`src/rtl/fnd_scan_controller.sv`:
```
// fnd_scan_controller: 4-digit 7-segment scan sequencer with dead-time and leading-zero blanking
module fnd_scan_controller #(
    parameter int ON_CYCLES    = 100000,
    parameter int BLANK_CYCLES = 1000
) (
    input  logic       i_clk,
    input  logic       i_reset,
    input  logic       i_en,
    input  logic [3:0] i_value,
    input  logic [3:0] i_dp,
    input  logic       i_lz_blank,
    output logic [1:0] o_sel,
    output logic [3:0] o_com,
    output logic [7:0] o_seg,
    output logic       o_frame
);
    localparam int MAX_CYCLES = (ON_CYCLES > BLANK_CYCLES) ? ON_CYCLES : BLANK_CYCLES;
    localparam int CW = (MAX_CYCLES > 1) ? $clog2(MAX_CYCLES) : 1;
    localparam logic [CW-1:0] BLANK_LAST = CW'(BLANK_CYCLES - 1);
    localparam logic [CW-1:0] ON_LAST    = CW'(ON_CYCLES - 1);

    typedef enum logic [1:0] {S_OFF, S_BLANK, S_ON} state_t;

    state_t        state_q, state_d;
    logic [CW-1:0] cnt_q, cnt_d;
    logic [1:0]    sel_q, sel_d;
    logic [3:0]    com_q, com_d;
    logic [7:0]    seg_q, seg_d;
    logic          frame_q, frame_d;
    logic          nz_q, nz_d;
    logic [6:0]    glyph;
    logic          nz_now;
    logic          lz_hide;

    assign nz_now  = nz_q | (i_value != 4'd0);
    assign lz_hide = i_lz_blank & (sel_q != 2'd0) & ~nz_now;

    // hex glyph (active-low a..g) for the nibble the position mux returns
    always_comb begin
        case (i_value)
            4'h0: glyph = 7'h40;
            4'h1: glyph = 7'h79;
            4'h2: glyph = 7'h24;
            4'h3: glyph = 7'h30;
            4'h4: glyph = 7'h19;
            4'h5: glyph = 7'h12;
            4'h6: glyph = 7'h02;
            4'h7: glyph = 7'h78;
            4'h8: glyph = 7'h00;
            4'h9: glyph = 7'h10;
            4'hA: glyph = 7'h08;
            4'hB: glyph = 7'h03;
            4'hC: glyph = 7'h46;
            4'hD: glyph = 7'h21;
            4'hE: glyph = 7'h06;
            4'hF: glyph = 7'h0E;
        endcase
    end

    // next-state: dark when disabled, otherwise alternate dead-time and lit phases per digit
    always_comb begin
        state_d = state_q;
        cnt_d   = cnt_q;
        sel_d   = sel_q;
        com_d   = com_q;
        seg_d   = seg_q;
        frame_d = 1'b0;
        nz_d    = nz_q;
        if (!i_en) begin
            state_d = S_OFF;
            cnt_d   = '0;
            sel_d   = 2'd3;
            com_d   = 4'hF;
            seg_d   = 8'hFF;
            nz_d    = 1'b0;
        end else begin
            case (state_q)
                S_OFF: begin
                    state_d = S_BLANK;
                    cnt_d   = '0;
                    sel_d   = 2'd3;
                    frame_d = 1'b1;
                end
                S_BLANK: begin
                    if (cnt_q == BLANK_LAST) begin
                        state_d = S_ON;
                        cnt_d   = '0;
                        com_d   = ~(4'b0001 << sel_q);
                        seg_d   = {~i_dp[sel_q], lz_hide ? 7'h7F : glyph};
                        nz_d    = nz_now;
                    end else begin
                        cnt_d = cnt_q + 1'b1;
                    end
                end
                S_ON: begin
                    if (cnt_q == ON_LAST) begin
                        state_d = S_BLANK;
                        cnt_d   = '0;
                        com_d   = 4'hF;
                        seg_d   = 8'hFF;
                        sel_d   = sel_q - 1'b1;
                        frame_d = (sel_q == 2'd0);
                        nz_d    = nz_q & (sel_q != 2'd0);
                    end else begin
                        cnt_d = cnt_q + 1'b1;
                    end
                end
                default: state_d = S_OFF;
            endcase
        end
    end

    // state and registered outputs, dark immediately on reset
    always_ff @(posedge i_clk or posedge i_reset) begin
        if (i_reset) begin
            state_q <= S_OFF;
            cnt_q   <= '0;
            sel_q   <= 2'd3;
            com_q   <= 4'hF;
            seg_q   <= 8'hFF;
            frame_q <= 1'b0;
            nz_q    <= 1'b0;
        end else begin
            state_q <= state_d;
            cnt_q   <= cnt_d;
            sel_q   <= sel_d;
            com_q   <= com_d;
            seg_q   <= seg_d;
            frame_q <= frame_d;
            nz_q    <= nz_d;
        end
    end

    assign o_sel   = sel_q;
    assign o_com   = com_q;
    assign o_seg   = seg_q;
    assign o_frame = frame_q;
endmodule

```
`config.mk`:
```
export PLATFORM = asap7
export DESIGN_NAME = fnd_scan_controller
export DESIGN_NICKNAME = d
export VERILOG_FILES = /design/src/rtl/fnd_scan_controller.sv
export SDC_FILE = /design/constraint.sdc
export NUM_CORES = 1
export LEC_CHECK = 0
export ABC_AREA = 0
export BUFFER_PORTS_ARGS = -buffer_cell BUFx2_ASAP7_75t_R
export CORE_ASPECT_RATIO = 0.5
export CORE_MARGIN = 1
export CORE_UTILIZATION = 44
export CORNER = BC
export CTS_BUF_LIST = BUFx16f_ASAP7_75t_R
export DETAILED_ROUTE_END_ITERATION = 16
export SLEW_MARGIN = 20
export SYNTH_ARGS = -nofsm -noshare
export SYNTH_HDL_FRONTEND = slang
export SYNTH_SLANG_ARGS = --single-unit
```
`constraint.sdc`:
```
# times in ps, capacitances in fF
create_clock -name i_clk -period 320 [get_ports i_clk]
set_clock_uncertainty 10 [all_clocks]
set_input_delay 16 -clock i_clk [delete_from_list [all_inputs] [get_ports i_clk]]
set_output_delay 16 -clock i_clk [all_outputs]
set_load 5 [all_outputs]
```
==> qor.csv, run 1 <==
metric,value,unit
worstReg2RegEnd,nz_q,
clock_sinks,35,
detail-route-antenna-nets,0,
nets,290,
cts_tree,built,
wire_per_inst,1.74,um
drt_first_pass_iters,2,
required,337,ps
rsz0062_at_grt,no,
hold-path-cell-count,3,
grt_usage,6.46,%
drtIter0Drc,54,
die-area,112,um^2
dp_hpwl,423,um
outcome,"finished, final reports clean",
vias,2230,
nFillCells,374,
ios,27,
min_path_type,primary input to flip-flop,
coreArea,67.7,um^2
clock_latency,32,ps
p_leak,20.2,nW
start_kind,flip-flop,
h-tree-depth,2,
timing.fmax,3.71,GHz
power.density,10900,mW/mm^2
cts.reportedPaths.clkPinSlew,8,ps
ys_warn_count,1,
ys_ff_latch,35,
port_buffers,26,
crit_fanout,10,
root_buffer,BUFx16f,
std_cell_rows,21,
setup_tns,0,ps
endpoint_kind,flip-flop,
post-cts-setup-buffers,0,
arrival,286,ps
area_delta_synth_final,16.4,%
overflow,0,
p_total,403,uW
routabilityCongestion,0.505,
grt_pass1_wl,942,um
timing.rr.start,cnt_q[0],
antenna_cells,0,
synthArstFlopShare,100,%
grt_max_degree,23,
synth_top_area_share,42.0,%
worstMarginPinSlew,169,ps
synth.area.top_cells,"DFFASRHQNx1 42%, AND2x2 5.5%, AOI22x1 5.5%, INVx1 4.4%, OAI21x1 4.1%",
setup_violations,0,
synth_ff_type,DFFASRHQNx1,
fp.dieH,8.00,um
slew_headroom,47.1,%
grt_pass1_vias,1992,
avgSynthCellArea,0.143,um^2
final_layout_size_suffix_gt1_share,30.8,%
start_util,46.7,%
fin_crit_sh,84.1,%
cts_resized,0,
yosysSeqAreaShare,42.0,%
cts_buffer_depth,2,
rr_worst_depth,6,
hold_viol,0,
rrSetupSlack,51,ps
worst-setup-path-type,flip-flop to flip-flop,
mappedNetlistArea,31.6,um^2
die_w,14.0,um
vias_per_cell,6.95,
hp-start,i_value[1],
yosys.area.top_type,DFFASRHQNx1,
slew_violations,0,
syn_inst,221,
wirelength,559,um
min_period,269,ps
cts_buffers,5,
peakVddDrop,0.00429,V
yosysUniqueCellTypes,38,
drc,0,
ctsHoldBuffers,0,
cap_violations,0,
crit_start,cnt_q[0],
final_cell_mix,"35 x DFFASRHQNx1, 35 x TIEHIx1, 32 x INVx1, 26 x BUFx2, 20 x AND2x2",
whs_endpoint,o_seg[1],
==> worst max path at each step <==
stage | endpoint | slack (ps)
floorplan | o_com[3] | 76
CTS | nz_q | 51
global route | nz_q | 43
global placement | nz_q | 56
detailed placement | nz_q | 53
finish | nz_q | 51
==> cell families after synthesis <==
kind of cell / after synthesis / synth area share, %
buffers and inverters: 44 / 9.13
adders and majority gates: 1 / 0.415
AOI/OAI and AO/OA: 59 / 22.5
xor gates and xnor gates: 6 / 3.04
and+or+nand+nor: 75 / 22.8
DFF: 35 / 42.0
other: 1 / 0.138
==> state kept, by name, summed over array words and instances (netlist names) <==
register / flops
o_sel: 2
o_com: 4
o_frame: 1
o_seg: 8
state_q: 2
cnt_q: 17
nz_q: 1
==> layout make-up <==
type | count | area, um^2 | area share, %
inverters | 32 | 1.40 | 3.80
repair buffers | 28 | 2.13 | 5.78
clock buffers | 5 | 1.60 | 4.36
well taps | 42 | 1.22 | 3.33
multi-input cells | 141 | 15.4 | 41.9
flip-flops and latches | 35 | 13.3 | 36.0
tie cells | 35 | 1.53 | 4.16
clock inverters | 3 | 0.233 | 0.634
==> metal layers <==
| metal | wire, um | global-route usage (%) |
|---|---|---|
| M2 | 232 | 15.9 |
| M3 | 259 | 11.4 |
| M4 | 49 | 2.79 |
| M5 | 18 | 2.02 |
| M6 | 0 | 0 |
| M7 | 0 | 0 |
==> where the power goes <==
| part | internal, mW | switching, mW |
|---|---|---|
| combinational | 0.0225 | 0.0338 |
| sequential | 0.119 | 0.00418 |
| clock | 0.147 | 0.0762 |
==> metrics by stage <==
stage	setup slack (ps)	hold slack (ps)	cells	utilization, %	instance area, um^2
after detailed placement	52.5	28.6	313	51.7	35.0
after floorplan	76.3	25.1	255	-	33.1
after CTS	51.1	0.579	321	54.4	36.8
after global routing	42.9	1.86	321	54.4	36.8
after global placement	56.2	28.3	313	51.7	35.0
final	50.8	1.48	321	54.4	36.8
==> cell usage after synthesis (4+ instances only) <==
cell / count
OR4x1: 4
AND3x1: 9
INVx1: 32
NOR2x1: 7
NAND2x1: 7
OR5x1: 4
XOR2x2: 5
DFFASRHQNx1: 35
AND2x2: 20
AO21x1: 10
BUFx4f: 4
AOI22x1: 12
OR3x1: 9
OA21x2: 9
OA211x2: 5
OAI21x1: 11
==> critical path, cell delays in order, from the launching register on <==
cell and delay, ps:
DFFASRHQNx1 55, OR5x1 37, OR4x1 36, OA21x2 31, OR3x1 44, BUFx6f 26
AO32x1 23
Note: power is estimated with default switching activity, not from simulation.
==> inputs of run 2 (changes only) <==
--- a/config.mk
+++ b/config.mk
@@ -5,7 +5,7 @@
 export SDC_FILE = /design/constraint.sdc
 export NUM_CORES = 1
 export LEC_CHECK = 0
-export ABC_AREA = 0
+export ABC_AREA = 1
 export BUFFER_PORTS_ARGS = -buffer_cell BUFx2_ASAP7_75t_R
 export CORE_ASPECT_RATIO = 0.5
 export CORE_MARGIN = 1
==> constraint.sdc (replaced) <==
# times in ps, capacitances in fF
create_clock -name i_clk -period 250 [get_ports i_clk]
set_clock_uncertainty 10 [all_clocks]
set_input_delay 12.5 -clock i_clk [delete_from_list [all_inputs] [get_ports i_clk]]
set_output_delay 12.5 -clock i_clk [all_outputs]
set_load 5 [all_outputs]
==> qor.csv, run 2 <==
metric,value,unit,change
fp.dieH,8.69,um,+8.7%
grt_pass1_wl,1190,um,+26%
top_register,cnt_q,,
fin_crit_sh,90.3,%,+6.2 points
yosys.area.top_type,DFFASRHQNx1,,
fin_cells,413,,+29%
timing.fmax,4.43,GHz,+19%
final_common_cell,NAND2x1,,
final_cell_mix,"45 x NAND2x1, 42 x NOR2x1, 38 x INVx1, 35 x DFFASRHQNx1, 35 x TIEHIx1",,
overflow,0,,unchanged
syn_inst,303,,+37%
worstReg2RegEnd,o_seg[1],,
ios,27,,unchanged
placed_cells,403,,+29%
cts_buffers,5,,unchanged
final_layout_size_suffix_gt1_share,23.6,%,-7.3 points
root_buffer,BUFx16f,,
vias,2635,,+18%
start_kind,flip-flop,,
slew_violations,0,,unchanged
synth_top_area_share,33.7,%,-8.3 points
synth_ff_type,DFFASRHQNx1,,
p_leak,23.3,nW,+15%
ys_ff_latch,35,,unchanged
mappedNetlistArea,39.4,um^2,+25%
cts_tree,built,,
timing.rr.start,cnt_q[9],,
p_total,1.17,mW,+190%
yosysSeqAreaShare,33.7,%,-8.3 points
peakVddDrop,0.00683,V,+59%
synthAdderAreaFrac,0,%,-0.41 points
largest_reg_flops,17,,unchanged
synth_comb_area_leader,simple AND/OR/NAND/NOR gates,,
vias_per_cell,6.38,,-8.2%
wirelength,693,um,+24%
synth.area.top_cells,"DFFASRHQNx1 34%, NAND2x1 10%, NOR2x1 9.3%, OAI21x1 7.7%, NAND3x1 6.9%",,
dp_hpwl,530,um,+25%
cts_buffer_depth,2,,unchanged
grt_max_degree,36,,+57%
drtIter0Drc,58,,+7.4%
die_w,15.4,um,+9.9%
whs,3.37,ps,+1.89 ps
crit_start,cnt_q[9],,
area_delta_synth_final,14.9,%,
antenna_cells,0,,unchanged
clock_latency,32,ps,about the same
std_cell_rows,24,,+14%
nFillCells,465,,+24%
hold_viol,0,,unchanged
wire_per_inst,1.68,um,-3.6%
synth_compound_area_share,18.7,%,-3.8 points
synthSimpleGateAreaFrac,35.4,%,+13 points
rr_worst_depth,8,,+2
min_period,226,ps,-43.5 ps
ys_warn_count,1,,unchanged
setup_tns,0,ps,unchanged
synth_xor_xnor_area_share,2.85,%,-0.19 points
min_path_type,primary input to asynchronous set/reset pin,,
drt_first_pass_iters,2,,unchanged
h-tree-depth,2,,unchanged
worstMarginPinSlew,67.0,ps,-102 ps
clock_sinks,35,,unchanged
outcome,"finished, final reports clean",,
synth.most_common_cell,NAND2x1,,
cts.reportedPaths.clkPinSlew,9,ps,about the same
detail-route-antenna-nets,0,,unchanged
start_util,45.6,%,-1.2 points
avgSynthCellArea,0.130,um^2,-9.2%
die-area,134,um^2,+19%
port_buffers,26,,unchanged
rrSetupSlack,24,ps,-27 ps
grt_pass1_vias,2562,,+29%
routabilityCongestion,0.525,,+4.0%
required,256,ps,-80 ps
cap_violations,0,,unchanged
slew_headroom,79.1,%,+32 points
setup_violations,0,,unchanged
synthArstFlopShare,100,%,unchanged
coreArea,86.4,um^2,+28%
grt_usage,6.89,%,+0.43 points
nets,376,,+30%
arrival,232,ps,-54 ps
endpoint_kind,flip-flop,,
rsz0062_at_grt,no,,
worst-setup-path-type,flip-flop to flip-flop,,
power.density,25900,mW/mm^2,+140%
yosysUniqueCellTypes,28,,-26%
synth_common_cells,"45 x NAND2x1, 42 x NOR2x1, 37 x INVx1",,
crit_end,o_seg[1],,
drc,0,,unchanged
cts_resized,0,,unchanged
crit_fanout,9,,-1
[run 2: per-layer routing]
layer  global-route usage, %  vias to the layer above  wire (um)
M7                         0                        -          0
M6                         0                        0          0
M5                      1.70                        0         22
M4                      2.20                       25         35
M3                      13.2                       84        341
M2                      16.5                     1482        293
M1                         -                     1044          -
[run 2: kinds of logic (layout without fill, tap and decap cells)]
group,Yosys count,count (layout)
AO/OA/AOI/OAI,64,64
XOR/XNOR,7,7
buffers and inverters,59,87
flip-flops,35,35
other,1,35
AND/OR/NAND/NOR,137,137
[run 2: layout make-up]
type | count | area (um^2) | area share (%)
Timing Repair Buffer | 37 | 2.95 | 6.51
Multi-Input combinational cell | 208 | 22.4 | 49.5
Clock buffer | 5 | 1.60 | 3.54
Sequential cell | 35 | 13.3 | 29.3
Clock inverter | 3 | 0.160 | 0.354
Tap cell | 48 | 1.40 | 3.09
Tie cell | 35 | 1.53 | 3.38
Inverter | 42 | 1.92 | 4.25
[run 2: how the worst min path moves through the flow]
stage / slack [ps] / from / to / depth (start not counted)
floorplan: 17 / i_en / o_frame / 2
global placement: 24 / i_reset / cnt_q[2] / 3
detailed placement: 25 / i_reset / cnt_q[0] / 3
CTS: 4 / i_reset / cnt_q[0] / 4
global route: 6 / i_reset / cnt_q[0] / 4
finish: 3 / i_reset / cnt_q[3] / 4
[run 2: what timing repair did]
item / CTS / global route
hold buffers: 2 / 0
hold endpoints to repair: 36 / 0
setup buffers: 0 / 0
setup endpoints to repair: 0 / 0
[run 2: report_power, final]
group	switching [mW]	leakage (nW)	internal (mW)
sequential	0.0412	3.86	0.259
clock	0.0937	1.71	0.185
combinational	0.395	17.8	0.196
[run 2: critical path, stage by stage (launching register included)]
cell and delay [ps]:
DFFASRHQNx1 58, NOR2x1 17, AND2x2 25, NAND3x1 13, OAI21x1 13, NAND2x2 24
BUFx6f 23, OAI21x1 9, NAND2x1 12
[run 2: stage by stage]
step / setup WS (ps) / area (um^2) / utilization [%]
6_report: 24.3 / 45.2 / 52.3
5_1_grt: 15.3 / 45.2 / 52.3
4_1_cts: 24.5 / 45.2 / 52.3
3_5_place_dp: 26.3 / 43.3 / 50.1
3_3_place_gp: 26.5 / 43.3 / 50.1
2_1_floorplan: 37.5 / 40.9 / -
==> inputs of run 3 (changes only) <==
--- a/config.mk
+++ b/config.mk
@@ -13,6 +13,7 @@
 export CORNER = BC
 export CTS_BUF_LIST = BUFx16f_ASAP7_75t_R
 export DETAILED_ROUTE_END_ITERATION = 16
+export RECOVER_POWER = 25
 export SLEW_MARGIN = 20
 export SYNTH_ARGS = -nofsm -noshare
 export SYNTH_HDL_FRONTEND = slang
==> qor.csv, run 3 (synthesized netlist as in run 2, its figures left out) <==
metric,value,unit,change
fin_crit_sh,90.3,%,about the same
drt_first_pass_iters,2,,unchanged
slew_headroom,58.1,%,-21 points
cap_violations,0,,unchanged
required,256,ps,about the same
whs_endpoint,o_frame,,
hold-path-cell-count,4,,
whs,10.3,ps,+6.95 ps
hp-start,i_en,,
worst-setup-path-type,flip-flop to flip-flop,,
min_path_type,primary input to flip-flop,,
grt_usage,6.89,%,unchanged
grt_max_degree,36,,unchanged
drtIter0Drc,58,,unchanged
start_kind,flip-flop,,
setup_violations,0,,unchanged
endpoint_kind,flip-flop,,
outcome,"finished, final reports clean",,
worstReg2RegEnd,o_seg[1],,
placed_cells,403,,unchanged
cts_buffers,5,,unchanged
final_layout_size_suffix_gt1_share,23.6,%,unchanged
p_leak,23.2,nW,-0.37%
cts.reportedPaths.clkPinSlew,9,ps,about the same
top_register,cnt_q,,
p_total,1.17,mW,about the same
peakVddDrop,0.00683,V,about the same
area_delta_synth_final,14.7,%,
vias,2635,,unchanged
timing.fmax,4.43,GHz,about the same
arrival,232,ps,about the same
root_buffer,BUFx16f,,
cp_common_cell,OAI21x1,,
antenna_cells,0,,unchanged
drc,0,,unchanged
final_cell_mix,"45 x NAND2x1, 42 x NOR2x1, 38 x INVx1, 35 x DFFASRHQNx1, 35 x TIEHIx1",,
wl_m2,294,um,+0.34%
post-cts-setup-buffers,0,,unchanged
clock_latency,32,ps,about the same
die-area,134,um^2,unchanged
timing.rr.start,cnt_q[9],,
coreArea,86.4,um^2,unchanged
hold_viol,0,,unchanged
place_ws,26.3,ps,unchanged
ios,27,,unchanged
grt_pass1_wl,1190,um,unchanged
rsz0062_at_grt,no,,
routabilityCongestion,0.525,,unchanged
grt_pass1_vias,2562,,unchanged
clock_sinks,35,,unchanged
wire_per_inst,1.68,um,unchanged
slew_violations,0,,unchanged
rr_worst_depth,8,,unchanged
std_cell_rows,24,,unchanged
fin_ws,24.3,ps,+0.000700 ps
worstMarginPinSlew,134,ps,+67.1 ps
final_common_cell,NAND2x1,,
min_period,226,ps,-0.000700 ps
wirelength,693,um,unchanged
fin_cells,413,,unchanged
ctsHoldBuffers,2,,unchanged
dr_wl_m3,341,um,unchanged
critical_path.top_delay_family,simple AND/OR/NAND/NOR gates,,
overflow,0,,unchanged
crit_fanout,9,,unchanged
start_util,45.6,%,unchanged
m4RoutedLength,35,um,unchanged
vias_per_cell,6.38,,unchanged
worst-path-buf-inv,1,,unchanged
crit_start,cnt_q[9],,
power.density,25900,mW/mm^2,+0.13%
max_stage_delay,58,ps,about the same
cts_resized,0,,unchanged
dp_hpwl,530,um,unchanged
cts_tree,built,,
port_buffers,26,,unchanged
detail-route-antenna-nets,0,,unchanged
largest_reg_flops,17,,unchanged
cpMaxStageDelayCell,DFFASRHQNx1,,
top_layer,M5,,
h-tree-depth,2,,unchanged
fp.dieH,8.69,um,unchanged
nets,376,,unchanged
path_cells,NOR2x1 > AND2x2 > NAND3x1 > OAI21x1 > NAND2x2 > BUFx6f > OAI21x1 > NAND2x1,,
cts_buffer_depth,2,,unchanged
die_w,15.4,um,unchanged
rrSetupSlack,24,ps,about the same
setup_tns,0,ps,unchanged
==> run 3: cell types whose count changed in the layout (fill, tap and decap cells not counted) <==
cell,delta
BUFx6f,-1
BUFx2,+1
==> run 3: through the flow <==
| stage | area, um^2 | utilization, % |
|---|---|---|
| final | 45.2 | 52.3 |
| after global routing | 45.2 | 52.3 |
| after CTS | 45.2 | 52.3 |
| after detailed placement | 43.3 | 50.1 |
| after global placement | 43.3 | 50.1 |
| after floorplan | 40.9 | - |
==> run 3: layer usage <==
metal,track usage [%],up-vias
M7,0,-
M2,16.5,1482
M1,-,1044
M5,1.70,0
M3,13.2,84
M4,2.20,25
M6,0,0
==> run 3: worst max-delay path by stage <==
stage                endpoint  slack [ps]  cells past startpoint
finish               o_seg[1]          24                      8
floorplan           cnt_q[12]          37                      9
global route         cnt_q[7]          15                      8
global placement     cnt_q[7]          26                      7
CTS                  cnt_q[7]          25                      7
detailed placement   cnt_q[7]          26                      8
==> run 3: cell type report <==
cell class | instances | area [um^2]
inverters | 42 | 1.92
flip-flops and latches | 35 | 13.3
fillers | 463 | 41.3
tie cells | 35 | 1.53
clock inverters | 3 | 0.160
multi-input cells | 208 | 22.4
clock buffers | 5 | 1.60
well taps | 48 | 1.40
repair buffers | 37 | 2.87
==> run 3: where the power goes <==
part	internal, mW	leakage, nW	switching, mW
sequential	0.260	3.86	0.0412
combinational	0.195	17.7	0.395
clock	0.185	1.71	0.0937
==> run 3: worst min-delay path: cells and delay by family <==
| family | cells | cell delay [ps] |
|---|---|---|
| AND/OR/NAND/NOR | 1 | 15 |
| buffers and inverters | 2 | 24 |
| AO/OA/AOI/OAI | 1 | 12 |
